===== config.mk =====
export PLATFORM = ihp-sg13g2
export DESIGN_NAME = booth_r4_mul
export DESIGN_NICKNAME = d
export VERILOG_FILES = /design/src/rtl/booth_r4_mul.sv
export SDC_FILE = /design/constraint.sdc
export NUM_CORES = 1
export LEC_CHECK = 0
export BUFFER_PORTS_ARGS = -buffer_cell sg13g2_buf_2
export CAP_MARGIN = 20
export CORE_UTILIZATION = 50
export DETAILED_ROUTE_END_ITERATION = 12
export PLACE_DENSITY = 0.81
export RECOVER_POWER = 50
export SLEW_MARGIN = 10
export SYNTH_ARGS = -nofsm -noshare
export SYNTH_HDL_FRONTEND = slang
export SYNTH_SLANG_ARGS = --single-unit

===== constraint.sdc =====
create_clock -name clk -period 2.8 [get_ports clk]
set_clock_uncertainty 0.05 [all_clocks]
set_input_delay 0.28 -clock clk [delete_from_list [all_inputs] [get_ports clk]]
set_output_delay 0.28 -clock clk [all_outputs]
set_load 0.005 [all_outputs]

===== src/rtl/booth_r4_mul.sv =====
// Radix-4 modified-Booth sequential multiplier with start/busy/done handshake.
// Ports: clk, reset (sync, active-low), start, signed_mode, inM, inQ -> busy, done, product.
module booth_r4_mul #(
    parameter int WIDTH = 24
) (
    input  logic                 clk,
    input  logic                 reset,
    input  logic                 start,
    input  logic                 signed_mode,
    input  logic [WIDTH-1:0]     inM,
    input  logic [WIDTH-1:0]     inQ,
    output logic                 busy,
    output logic                 done,
    output logic [2*WIDTH-1:0]   product
);

    // Extended width is always even so the multiplier splits into 2-bit digits,
    // and has at least one spare top bit so unsigned operands recode as positive.
    localparam int EW    = (WIDTH % 2 == 0) ? WIDTH + 2 : WIDTH + 1;
    localparam int NITER = EW / 2;
    localparam int CNT_W = $clog2(NITER + 1);
    localparam int AW    = EW + 2;

    typedef enum logic [1:0] {
        S_IDLE,
        S_RUN,
        S_DONE
    } state_t;

    state_t               state_q, state_d;
    logic [AW-1:0]        a_q, a_d;
    logic [EW-1:0]        q_q, q_d;
    logic [EW-1:0]        m_q, m_d;
    logic                 qm1_q, qm1_d;
    logic [CNT_W-1:0]     cnt_q, cnt_d;
    logic [2*WIDTH-1:0]   prod_q, prod_d;
    logic                 done_q, done_d;

    logic [EW-1:0]        ext_m;
    logic [EW-1:0]        ext_q;
    logic [AW-1:0]        m_x;
    logic [AW-1:0]        base;
    logic [AW-1:0]        addend;
    logic [AW-1:0]        sum;
    logic [AW-1:0]        a_shift;
    logic [EW-1:0]        q_shift;
    logic                 sel_zero;
    logic                 sel_two;
    logic                 sel_neg;

    always_comb begin
        ext_m = signed_mode ? {{(EW-WIDTH){inM[WIDTH-1]}}, inM}
                            : {{(EW-WIDTH){1'b0}}, inM};
        ext_q = signed_mode ? {{(EW-WIDTH){inQ[WIDTH-1]}}, inQ}
                            : {{(EW-WIDTH){1'b0}}, inQ};
    end

    // Booth digit recode from {Q[1],Q[0],q_m1}.
    always_comb begin
        sel_zero = 1'b0;
        sel_two  = 1'b0;
        sel_neg  = 1'b0;
        unique case ({q_q[1:0], qm1_q})
            3'b000, 3'b111: sel_zero = 1'b1;
            3'b001, 3'b010: ;
            3'b011:         sel_two  = 1'b1;
            3'b100: begin
                sel_two = 1'b1;
                sel_neg = 1'b1;
            end
            3'b101, 3'b110: sel_neg  = 1'b1;
            default:        sel_zero = 1'b1;
        endcase
    end

    // Subtraction reuses the adder: invert the addend and inject a carry.
    always_comb begin
        m_x     = {{2{m_q[EW-1]}}, m_q};
        base    = sel_two ? {m_x[AW-2:0], 1'b0} : m_x;
        if (sel_zero) begin
            base = '0;
        end
        addend  = sel_neg ? ~base : base;
        sum     = a_q + addend + AW'(sel_neg);
        a_shift = {{2{sum[AW-1]}}, sum[AW-1:2]};
        q_shift = {sum[1:0], q_q[EW-1:2]};
    end

    always_comb begin
        state_d = state_q;
        a_d     = a_q;
        q_d     = q_q;
        m_d     = m_q;
        qm1_d   = qm1_q;
        cnt_d   = cnt_q;
        prod_d  = prod_q;
        done_d  = 1'b0;
        unique case (state_q)
            S_IDLE, S_DONE: begin
                if (start) begin
                    state_d = S_RUN;
                    m_d     = ext_m;
                    q_d     = ext_q;
                    a_d     = '0;
                    qm1_d   = 1'b0;
                    cnt_d   = '0;
                end else begin
                    state_d = S_IDLE;
                end
            end
            S_RUN: begin
                a_d   = a_shift;
                q_d   = q_shift;
                qm1_d = q_q[1];
                cnt_d = cnt_q + 1'b1;
                if (cnt_q == CNT_W'(NITER - 1)) begin
                    prod_d  = {a_shift[2*WIDTH-EW-1:0], q_shift};
                    state_d = S_DONE;
                    done_d  = 1'b1;
                end
            end
            default: state_d = S_IDLE;
        endcase
    end

    always_ff @(posedge clk) begin
        if (!reset) begin
            state_q <= S_IDLE;
            a_q     <= '0;
            q_q     <= '0;
            m_q     <= '0;
            qm1_q   <= 1'b0;
            cnt_q   <= '0;
            prod_q  <= '0;
            done_q  <= 1'b0;
        end else begin
            state_q <= state_d;
            a_q     <= a_d;
            q_q     <= q_d;
            m_q     <= m_d;
            qm1_q   <= qm1_d;
            cnt_q   <= cnt_d;
            prod_q  <= prod_d;
            done_q  <= done_d;
        end
    end

    assign busy    = (state_q != S_IDLE);
    assign done    = done_q;
    assign product = prod_q;

endmodule


# Word level (Yosys, flattened, before mapping)
# Index checks and enable logic that the tools add are counted.
# word_totals
ff_bits	136
out_inout_bits	50
wordCells	54
# op_classes
n_addsub	3
n_eq_ne	10
n_mux	20
n_bitwise	1
n_reduce_logical	12
# op_table
cell	n
$mux 26	4
$mux 28	3
$pmux 28 s2	1
$pmux 26 s2	1
$add 28x1->28	1
$add 28x28->28	1
$not 28->28	1
$eq 3x3->1 const B	4
$pmux 4 s2	1
$reduce_and 2->1	4
$mux 1	6
$reduce_or 2->1	3
$add 4x1->4 const B	1
$eq 4x4->1 const B	1
$mux 4	1
$ne 2x2->1 const B	2
$pmux 2 s2	1
$reduce_bool 2->1	2
$eq 3x2->1 const B	1
$logic_not 3->1	1
$reduce_or 3->1	1
$eq 2x1->1 const B	1
$eq 2x2->1 const B	1
$logic_not 2->1	1
2 further kinds	2

# Longest topological paths before layout
# Gate-level depths: netlist of run 1.
# depth
ltp_word	10
ltp_mapped	19

# Least setup slack after synthesis of run 1
# Ideal clock, no wire load.
# synth_timing
path_kind	reg2reg
from	reg q_q[1]
to	reg a_q[23]
setup_ns	0.127
t_arrival_ns	2.303
required_ns	2.623
slack_ns	0.320
stages_incl_launch_ff	18
path_buffers	4
synth_period_minus_slack_ns	2.480
cell_sequence	dfrbpq_1 -> buf_8 -> nor2b_2 -> buf_8 -> nand2_2 -> buf_8 -> o21ai_1 -> xor2_1 -> and4_1 -> a221oi_1 -> buf_4 -> a221oi_1 -> nor4_1 -> nor4_2 -> a21o_1 -> nand4_1 -> xnor2_1 -> o21ai_1
# synth_between
elab_chain_len	10
# synth_lines
item	line	rtl
from (decl)	32	logic [EW-1:0] q_q, q_d;
from (signal assigned)	139	q_q <= q_d;
$eq 3x3->1 / $eq 3x2->1 (equally long branches)	63	unique case ({q_q[1:0], qm1_q})
$reduce_or 2->1 (no source line)	--	
$mux 1	63	
$mux 26	79	base = sel_two ? {m_x[AW-2:0], 1'b0} : m_x;
$mux 28	80	if (sel_zero) begin
$not 28->28	83	addend = sel_neg ? ~base : base;
$mux 28	83	
$add 28x28->28	84	sum = a_q + addend + AW'(sel_neg);
$add 28x1->28 *	84	
$pmux 28 s2 *	98	unique case (state_q)
to (signal assigned)	129	a_q <= '0;
to (signal assigned)	138	a_q <= a_d;
to (decl)	31	logic [AW-1:0] a_q, a_d;
# Mark *: on every way between the ends. The rest lies on a longest branch, timed or not.
# A chain may end at the register's enable or synchronous reset.

# Final worst setup path of run 1
# layout_timing
from	reg q_q[1]
to	reg prod_q[44] (netlist: product[44])
# layout_between
elab_chain_len	9
# layout_lines
item	line	rtl
$eq 3x3->1 / $eq 3x2->1 (equally long branches)	63	
$reduce_or 2->1 (no source line)	--	
$mux 1	63	
$mux 26	79	
$mux 28	80	
$not 28->28	83	
$mux 28	83	
$add 28x28->28	84	
$add 28x1->28 *	84	
to (signal assigned)	143	prod_q <= prod_d;
to (decl)	36	logic [2*WIDTH-1:0] prod_q, prod_d;
# Marks and branches as above.

==> results of run 1 <==
[worst paths after layout]
check	start	end	slack (ps)
worst min-delay path	inM[13]	m_q[13]	40
worst min register to register	product[8]	product[8]	240
worst max-delay path	q_q[1]	product[44]	160
worst max register to register	q_q[1]	product[44]	160
[state kept, by name (all words and copies together), names as in the netlist]
signal	flops
a_q	25
cnt_q	4
done	1
m_q	25
product	48
q_q	26
qm1_q	1
state_q	2
[layout by cell type (no fill, tap or decap), types with 2 or more instances in the layout]
cell type,count
nand3_1,22
or3_1,3
nor2b_1,16
inv_1,29
buf_2,65
a21oi_1,129
nand2_2,4
buf_1,135
dfrbpq_1,131
nand4_1,6
tiehi,132
nor2_1,102
nor3_1,20
nor4_1,4
and3_1,4
nand2b_1,19
and2_1,30
nor4_2,3
buf_16,16
a21oi_2,2
or2_1,12
xor2_1,33
xnor2_1,30
a221oi_1,23
nand2_1,162
o21ai_1,37
a21o_1,7
or4_1,3
buf_8,37
a22oi_1,49
nand3b_1,4
[worst reg2reg max path, stage delays in order (launching register included)]
cell	delay [ps]
dfrbpq_1	240
buf_2	150
nand2b_1	120
buf_1	150
nor3_1	110
a221oi_1	120
buf_1	110
nor2b_1	70
or2_1	130
or4_1	200
a221oi_1	100
buf_2	140
nor3_2	60
or2_1	130
a221oi_1	190
xor2_1	240
nand2_1	100
a21oi_1	80
[what timing repair did]
action / in CTS / in global routing
setup buffers: 0 / 14
hold buffers: 0 / 0
gates resized for setup: 0 / 14
setup endpoints to repair: 0 / 17
endpoints found under the hold margin: 0 / 0
[per-stage QoR]
stage	area, µm²	hold WS (ps)
after floorplan	15100	226
after global placement	16000	238
after detailed placement	16000	241
after CTS	17500	14.5
after global routing	17600	14.6
final	17600	35.5
[power by group through the flow]
stage          Combinational (mW)  Clock, mW  Sequential [mW]
2_1_floorplan               0.312          0             2.68
3_3_place_gp                0.402          0             2.70
3_5_place_dp                0.412          0             2.70
4_1_cts                     0.416       2.40             2.68
5_1_grt                     0.481       2.50             2.69
6_report                    0.431       2.38             2.68
[cell families (layout without fill, tap and decap cells)]
family / count (synthesis) / count (layout) / synth area share (%)
flops: 132 / 132 / 45.8
simple gates: 417 / 417 / 24.1
buf+inv: 103 / 283 / 6.05
other cells: 1 / 132 / 0.0513
compound gates: 247 / 247 / 17.6
xor+xnor: 63 / 63 / 6.47
[area by class of cell]
class | count | area, µm²
fillers | 1480 | 10200
multi-input cells | 727 | 6850
flip-flops and latches | 132 | 6470
repair buffers | 205 | 1680
clock buffers | 49 | 1500
tie cells | 132 | 958
inverters | 25 | 136
clock inverters | 4 | 21.8
[layer usage]
| metal | part of all wire, % | track usage, % | wire (µm) | vias to the layer above |
|---|---|---|---|---|
| Metal2 | 56 | 26.2 | 16700 | 3301 |
| Metal1 | - | - | - | 3869 |
| Metal5 | 0.13 | 0 | 40 | - |
| Metal4 | 4.2 | 0.119 | 1260 | 6 |
| Metal3 | 39 | 14.0 | 11700 | 250 |
==> impl_metrics.tcl, run 1 <==
set metrics [dict create \
    status "finished with violations" \
    violations "max-fanout violations" \
    grt_pass1_vias 7422 \
    drc 0 \
    crit_family "simple AND/OR/NAND/NOR gates" \
    synth_area_per_cell_um2 14.7 \
    worstSetupPathType "reg2reg" \
    die_w_um 203 \
    powerDensity_mw_per_mm2 312 \
    critPathMaxFanout 7 \
    wl_per_cell_um 23.3 \
    min_path_cells 3 \
    grt_overflow 0 \
    die_area_mm2 0.0413 \
    yosysTopAreaCell "dfrbpq_1" \
    core_mm2 0.0279 \
    track_usage_pct 9.74 \
    clock_latency_ps 360 \
    seq_power_share_pct 48.8 \
    ios 102 \
    drtIter0Drc 480 \
    tritoncts "done" \
    p_switching_mw 1.00 \
    clk_path_buf_depth 3 \
    drt_wl_total_mm 29.7 \
    vias 7426 \
    die_h_um 203 \
    final.min_clock_period_ps 2640 \
    netSwitchingFraction_pct 18.3 \
    synth_area_mm2 0.0141 \
    synth_warnings 1 \
    total_power_mw 5.50 \
    critical_path_required_ps 2980 \
    period_share_pct 94.4 \
    htreeDepth 5 \
    p_comb_share_pct 7.8 \
    grt_max_degree 17 \
    utilization_pct 63.2 \
    ir_worst_vdd_v 0.00700 \
    grt_antenna_before_repair 0 \
    dp_cells 1207 \
    initial_core_util_pct 50.7 \
    synthesis.instances 963 \
    clockPowerShare_pct 43.4 \
    max_freq_mhz 378 \
    synth.most_common_cell "nand2_1" \
    slew_headroom_pct 80.1 \
    finalNetCount 1324 \
    drive_above_1_share_pct 10.3 \
    slowest_delay_ps 240 \
    synth_cell_types 33 \
    place_worst_setup_slack_ps 55.7 \
    clkSlewWorstSetupHoldPaths_ps 20 \
    critPathSlowestCell "dfrbpq_1" \
    crit_top_cell "a221oi_1" \
    cts.sinks 132 \
    num_rows 44 \
    fin_setup_tns_ps 0 \
    cts_inserted_buffers 49 \
    drv_fanout 1 \
    ff2ff_path_depth 17 \
    first_pass_iters 5 \
    n_antenna_cell 0 \
    path_depth 17 \
    internal_power_mw 4.49 \
    ys_ff_latch 132 \
    finalHoldViolCount 0 \
    root_buffer "buf_8" \
    crit_path_cell_trace "buf_2 > nand2b_1 > buf_1 > nor3_1 > a221oi_1 > buf_1 > nor2b_1 > or2_1 > or4_1 > a221oi_1 > buf_2 > nor3_2 > or2_1 > a221oi_1 > xor2_1 > nand2_1 > a21oi_1" \
    synthTopCellsByCount "nand2_1 (163), dfrbpq_1 (132), a21oi_1 (130), nor2_1 (102), buf_1 (60)" \
    crit_buf_inv 4 \
    hold_path.class "in2reg" \
    critical_path_arrival_ps 2830 \
    synth_area_leaders "dfrbpq_1 (46%), nand2_1 (8.4%), a21oi_1 (8.3%)" \
    final_cells 1274 \
    gp_congestion 0.511 \
    crit_path_end_kind "flop" \
    yosysSeqAreaShare_pct 45.8 \
    setup_violations 0 \
    slew_violations 0 \
    area_growth_pct 24.6 \
    tapCellCount 0 \
    dp_hpwl_mm 23.1 \
    viasPerCell 5.83 \
    cellLeakagePower_nw 733 \
    grt_pass1_wl_mm 47.8 \
    worst_slew_pin_slew_ps 498 \
    start_kind "flop" \
    maxCapViolCount 0 \
    ys.flop_type "dfrbpq_1" \
    synth_top_cell_area_share_pct 45.8 \
    setup_slack_ps 156 \
    io_buffers 101 \
    postRouteAntennaNets 0 \
]
(Power assumes the default switching activity.)
==> run 2, diff against run 1 <==
--- a/config.mk
+++ b/config.mk
@@ -7,6 +7,7 @@
 export LEC_CHECK = 0
 export BUFFER_PORTS_ARGS = -buffer_cell sg13g2_buf_2
 export CAP_MARGIN = 20
+export CORE_ASPECT_RATIO = 0.9
 export CORE_UTILIZATION = 50
 export DETAILED_ROUTE_END_ITERATION = 12
 export PLACE_DENSITY = 0.81
==> run 2 against run 1 <==
The run still ends with max-fanout violations unresolved. First-iteration DRC count shrank 0.21%. Clock power barely moved. Design area shrank 0.15%. Wire length rose by 1.3%. Largest cell class unchanged.
==> impl_metrics.tcl, run 2 (same netlist as run 1, synthesis figures left out) <==
set metrics [dict create \
    total_power_mw 5.51 \
    htreeDepth 5 \
    clkSlewWorstSetupHoldPaths_ps 30 \
    final.min_clock_period_ps 2680 \
    largest_reg_flops 48 \
    slew_violations 0 \
    violations "max-fanout violations" \
    grt_pass1_vias 7364 \
    area_growth_pct 24.4 \
    tritoncts "done" \
    dr.max_layer_used "Metal4" \
    n_antenna_cell 0 \
    max_freq_mhz 373 \
    crit_path_end_kind "flop" \
    viasPerCell 5.89 \
    core_mm2 0.0274 \
    worstSetupPathType "reg2reg" \
    wl_per_cell_um 23.6 \
    finalInstanceArea_mm2 0.0176 \
    drc 0 \
    tapCellCount 0 \
    start_kind "flop" \
    clock_latency_ps 380 \
    finalNetCount 1328 \
    die_area_mm2 0.0413 \
    grt_antenna_before_repair 0 \
    die_w_um 212 \
    drt_wl_total_mm 30.1 \
    ir_worst_vdd_v 0.00615 \
    powerDensity_mw_per_mm2 313 \
    root_buffer "buf_8" \
    grt_pass1_wl_mm 47.6 \
    setup_violations 0 \
    grt_overflow 0 \
    die_h_um 195 \
    drive_above_1_share_pct 9.62 \
    initial_core_util_pct 51.6 \
    clk_path_buf_depth 3 \
    utilization_pct 64.2 \
    io_buffers 101 \
    postRouteAntennaNets 0 \
    reg2reg_slack_ps 120 \
    drtIter0Drc 479 \
    critical_path_arrival_ps 2880 \
    route.metal4.wl_mm 1.23 \
    final_common_cell "nand2_1" \
    gp_congestion 0.509 \
    status "finished with violations" \
    cts_inserted_buffers 49 \
    ios 102 \
    layout_common_cells "nand2_1 (162), buf_1 (148), tiehi (132)" \
    track_usage_pct 9.66 \
    cellLeakagePower_nw 699 \
    hold_path.class "in2reg" \
    vias 7522 \
    placed_area_mm2 0.0160 \
    dp_hpwl_mm 23.4 \
    grt_max_degree 17 \
    metal2Wirelength_mm 16.6 \
    cts.sinks 132 \
    slew_headroom_pct 80.4 \
    maxCapViolCount 0 \
    num_rows 41 \
    finalHoldViolCount 0 \
    period_share_pct 95.8 \
    worst_slew_pin_slew_ps 490 \
    holdBufCountCts 0 \
    critPathMaxFanout 8 \
    drv_fanout 1 \
    critical_path_required_ps 3000 \
    metal3_length_mm 12.3 \
    first_pass_iters 5 \
]
run 2: changes by cell type in the layout (fill, tap and decap cells not counted), sizes merged:
| cell | change |
|---|---|
| buf | +4 |
run 2: power by group:
part	internal, mW	switching (mW)	total, mW
Combinational	0.159	0.272	0.431
Sequential	2.64	0.0435	2.68
Clock	1.70	0.700	2.40
run 2: layer usage:
metal / GRT usage, % / vias up
Metal4: 0.0948 / 0
Metal1: - / 3884
Metal5: 0 / -
Metal3: 14.3 / 231
Metal2: 25.3 / 3407
run 2: critical path, cell delays in order (launching register included):
cell      delay [ps]
dfrbpq_1         250
nor2b_2          180
and2_1           140
buf_1            180
a221oi_1         170
buf_1            100
nor2b_1           80
or2_1            150
or4_1            220
a221oi_1         100
buf_2            140
nor4_2            50
nor4_2           280
a21o_1           180
nand4_1          120
xnor2_1          120
o21ai_1           80
run 2: worst paths after layout:
path,startpoint,end,cells past startpoint
setup / recovery,qm1_q,a_q[23],16
hold / removal,inM[2],m_q[2],3
setup reg to reg,qm1_q,a_q[23],16
hold reg to reg,product[16],product[16],2
run 2: area by class of cell:
| cell class | instances | area (µm²) |
|---|---|---|
| multi-input combinational | 727 | 6850 |
| clock buffer | 49 | 1500 |
| inverter | 25 | 136 |
| fill | 1448 | 9790 |
| timing repair buffer | 209 | 1650 |
| clock inverter | 4 | 21.8 |
| sequential | 132 | 6470 |
| tie | 132 | 958 |
run 2: repair_timing:
item | in CTS | in global routing
setup endpoints to repair | 0 | 23
gates resized for setup | 0 | 13
setup buffers | 0 | 13
run 2: per-stage QoR:
step	instances	setup slack (ps)	hold WS [ps]	TNS (ps)
detailed placement	1212	63.6	238	0
CTS	1265	44.4	19.6	0
floorplan	1094	320	226	0
global route	1278	-21.4	17.4	-41.5
global placement	1212	167	236	0
finish	1278	117	32.6	0
==> run 3, diff against run 2 <==
--- a/config.mk
+++ b/config.mk
@@ -5,12 +5,12 @@
 export SDC_FILE = /design/constraint.sdc
 export NUM_CORES = 1
 export LEC_CHECK = 0
-export BUFFER_PORTS_ARGS = -buffer_cell sg13g2_buf_2
 export CAP_MARGIN = 20
 export CORE_ASPECT_RATIO = 0.9
 export CORE_UTILIZATION = 50
 export DETAILED_ROUTE_END_ITERATION = 12
-export PLACE_DENSITY = 0.81
+export DONT_BUFFER_PORTS = 1
+export PLACE_DENSITY = 0.77
 export RECOVER_POWER = 50
 export SLEW_MARGIN = 10
 export SYNTH_ARGS = -nofsm -noshare
==> run 3 against run 2 <==
The flow still finishes with violations (max-fanout violations). Die area stayed put. Setup slack better by 20 ps. Highest routed layer is now Metal5. Count of clock-buffer cells in the layout stayed put.
==> impl_metrics.tcl, run 3 (same netlist as run 1, synthesis figures left out) <==
set metrics [dict create \
    clock_latency_ps 370 \
    slew_headroom_pct 78.7 \
    critical_path_arrival_ps 2830 \
    crit_path_cell_trace "xor2_1 > buf_1 > buf_1 > a221oi_1 > or3_1 > a22oi_1 > o21ai_1 > a21oi_1 > nor4_1 > nor4_2 > a21oi_2 > or2_1 > o21ai_1 > nand4_1" \
    drt_wl_total_mm 29.4 \
    root_buffer "buf_8" \
    maxCapViolCount 0 \
    violations "max-fanout violations" \
    worst_slew_pin_slew_ps 533 \
    metal2Wirelength_mm 15.8 \
    grt_overflow 0 \
    tritoncts "done" \
    grt_pass1_vias 7166 \
    gp_congestion 0.510 \
    grt_pass1_wl_mm 46.0 \
    period_share_pct 95.1 \
    dr.max_layer_used "Metal5" \
    die_w_um 212 \
    slowest_delay_ps 300 \
    max_freq_mhz 376 \
    dp_hpwl_mm 22.5 \
    cts.sinks 132 \
    crit_path_end_kind "flop" \
    cellLeakagePower_nw 731 \
    clkSlewWorstSetupHoldPaths_ps 20 \
    n_antenna_cell 0 \
    critPathMaxFanout 7 \
    setup_violations 0 \
    metal3_length_mm 12.3 \
    slew_violations 0 \
    r2r_start "qm1_q" \
    clk_path_buf_depth 3 \
    cts_inserted_buffers 49 \
    vias 7201 \
    area_growth_pct 22.7 \
    core_mm2 0.0274 \
    drv_fanout 1 \
    worstSetupPathType "reg2reg" \
    finalInstanceArea_mm2 0.0173 \
    min-delay-start "reset" \
    postRouteAntennaNets 0 \
    ir_worst_vdd_v 0.0110 \
    initial_core_util_pct 51.6 \
    hold_path.class "in2reg" \
    finalHoldViolCount 0 \
    rsz0062_at_grt "no" \
    critical_path_required_ps 2970 \
    die_area_mm2 0.0413 \
    placed_area_mm2 0.0151 \
    startpoint "qm1_q" \
    largest_reg_flops 48 \
    status "finished with violations" \
    ios 102 \
    io_buffers 0 \
    drtIter0Drc 474 \
    ff_latch_area_mm2 0.00647 \
    layout_common_cells "nand2_1 (163), tiehi (132), a21oi_1 (130), dfrbpq_1 (130), buf_1 (103)" \
    final.min_clock_period_ps 2660 \
    final_common_cell "nand2_1" \
    drive_above_1_share_pct 5.75 \
    die_h_um 195 \
    num_rows 41 \
    tapCellCount 0 \
    drc 0 \
    grt_max_degree 17 \
    start_kind "flop" \
    finalNetCount 1267 \
    first_pass_iters 5 \
    nFillCells 1388 \
    viasPerCell 5.92 \
    track_usage_pct 9.42 \
    grt_antenna_before_repair 0 \
    wl_per_cell_um 24.1 \
    htreeDepth 5 \
    route.metal4.wl_mm 1.22 \
    fin_setup_tns_ps 0 \
    powerDensity_mw_per_mm2 317 \
    multiInputGateArea_mm2 0.00683 \
    critPathSlowestCell "nor4_2" \
]
-- run 3: changes by cell type in the layout (fill, tap and decap cells not counted), sizes merged --
cell,previous run,this run
buf,258,162
dlygate4sd3,0,35
-- run 3: worst max-delay path, delay by kind of cell, from the launching register on --
| family | cells | cell delay, ps |
|---|---|---|
| xor+xnor | 1 | 180 |
| simple gates | 5 | 890 |
| buf+inv | 2 | 370 |
| flops | 1 | 230 |
| compound gates | 6 | 790 |
-- run 3: final timing paths --
check               endpoint  cells after the start  slack, ps
setup / recovery     a_q[24]                     14        140
hold / removal       a_q[12]                      2         30
setup reg to reg     a_q[24]                     14        140
hold reg to reg   product[5]                      2        250
-- run 3: per-layer routing --
metal | GRT usage [%] | vias up
Metal5 | 0 | -
Metal4 | 0.0527 | 2
Metal3 | 14.5 | 198
Metal2 | 24.1 | 3245
Metal1 | - | 3756
-- run 3: area by class of cell --
cell class / instances / share of cell area [%]
multi-input cells: 727 / 39.4
clock inverters: 4 / 0.126
flip-flops and latches: 132 / 37.3
inverters: 25 / 0.785
clock buffers: 49 / 8.67
tie cells: 132 / 5.52
repair buffers: 148 / 8.19
-- run 3: through the flow --
stage | utilization (%) | total power [mW] | setup slack [ps] | cells | hold slack (ps)
floorplan | - | 2.99 | 320 | 1094 | 226
finish | 63.3 | 5.50 | 137 | 1217 | 28.3
global route | 63.3 | 5.67 | 1.37 | 1217 | 1.40
CTS | 62.4 | 5.49 | 5.73 | 1195 | 0.324
detailed placement | 55.0 | 3.08 | 24.4 | 1112 | 249
global placement | 55.0 | 3.07 | 156 | 1112 | 244
-- run 3: repair_timing --
item                                    in CTS  in global routing
resized for setup                            0                 14
endpoints found under the setup margin       2                 21
setup buffers                                1                 15
pin swaps                                    2                 12
hold buffers                                29                  6
endpoints found under the hold margin       39                  6
gates cloned                                 0                  0
-- run 3: report_power, final --
part           switching (mW)  total (mW)  internal (mW)
logic                   0.268       0.438          0.170
clock network           0.685        2.38           1.69
registers              0.0428        2.68           2.64
total                   0.995        5.50           4.50
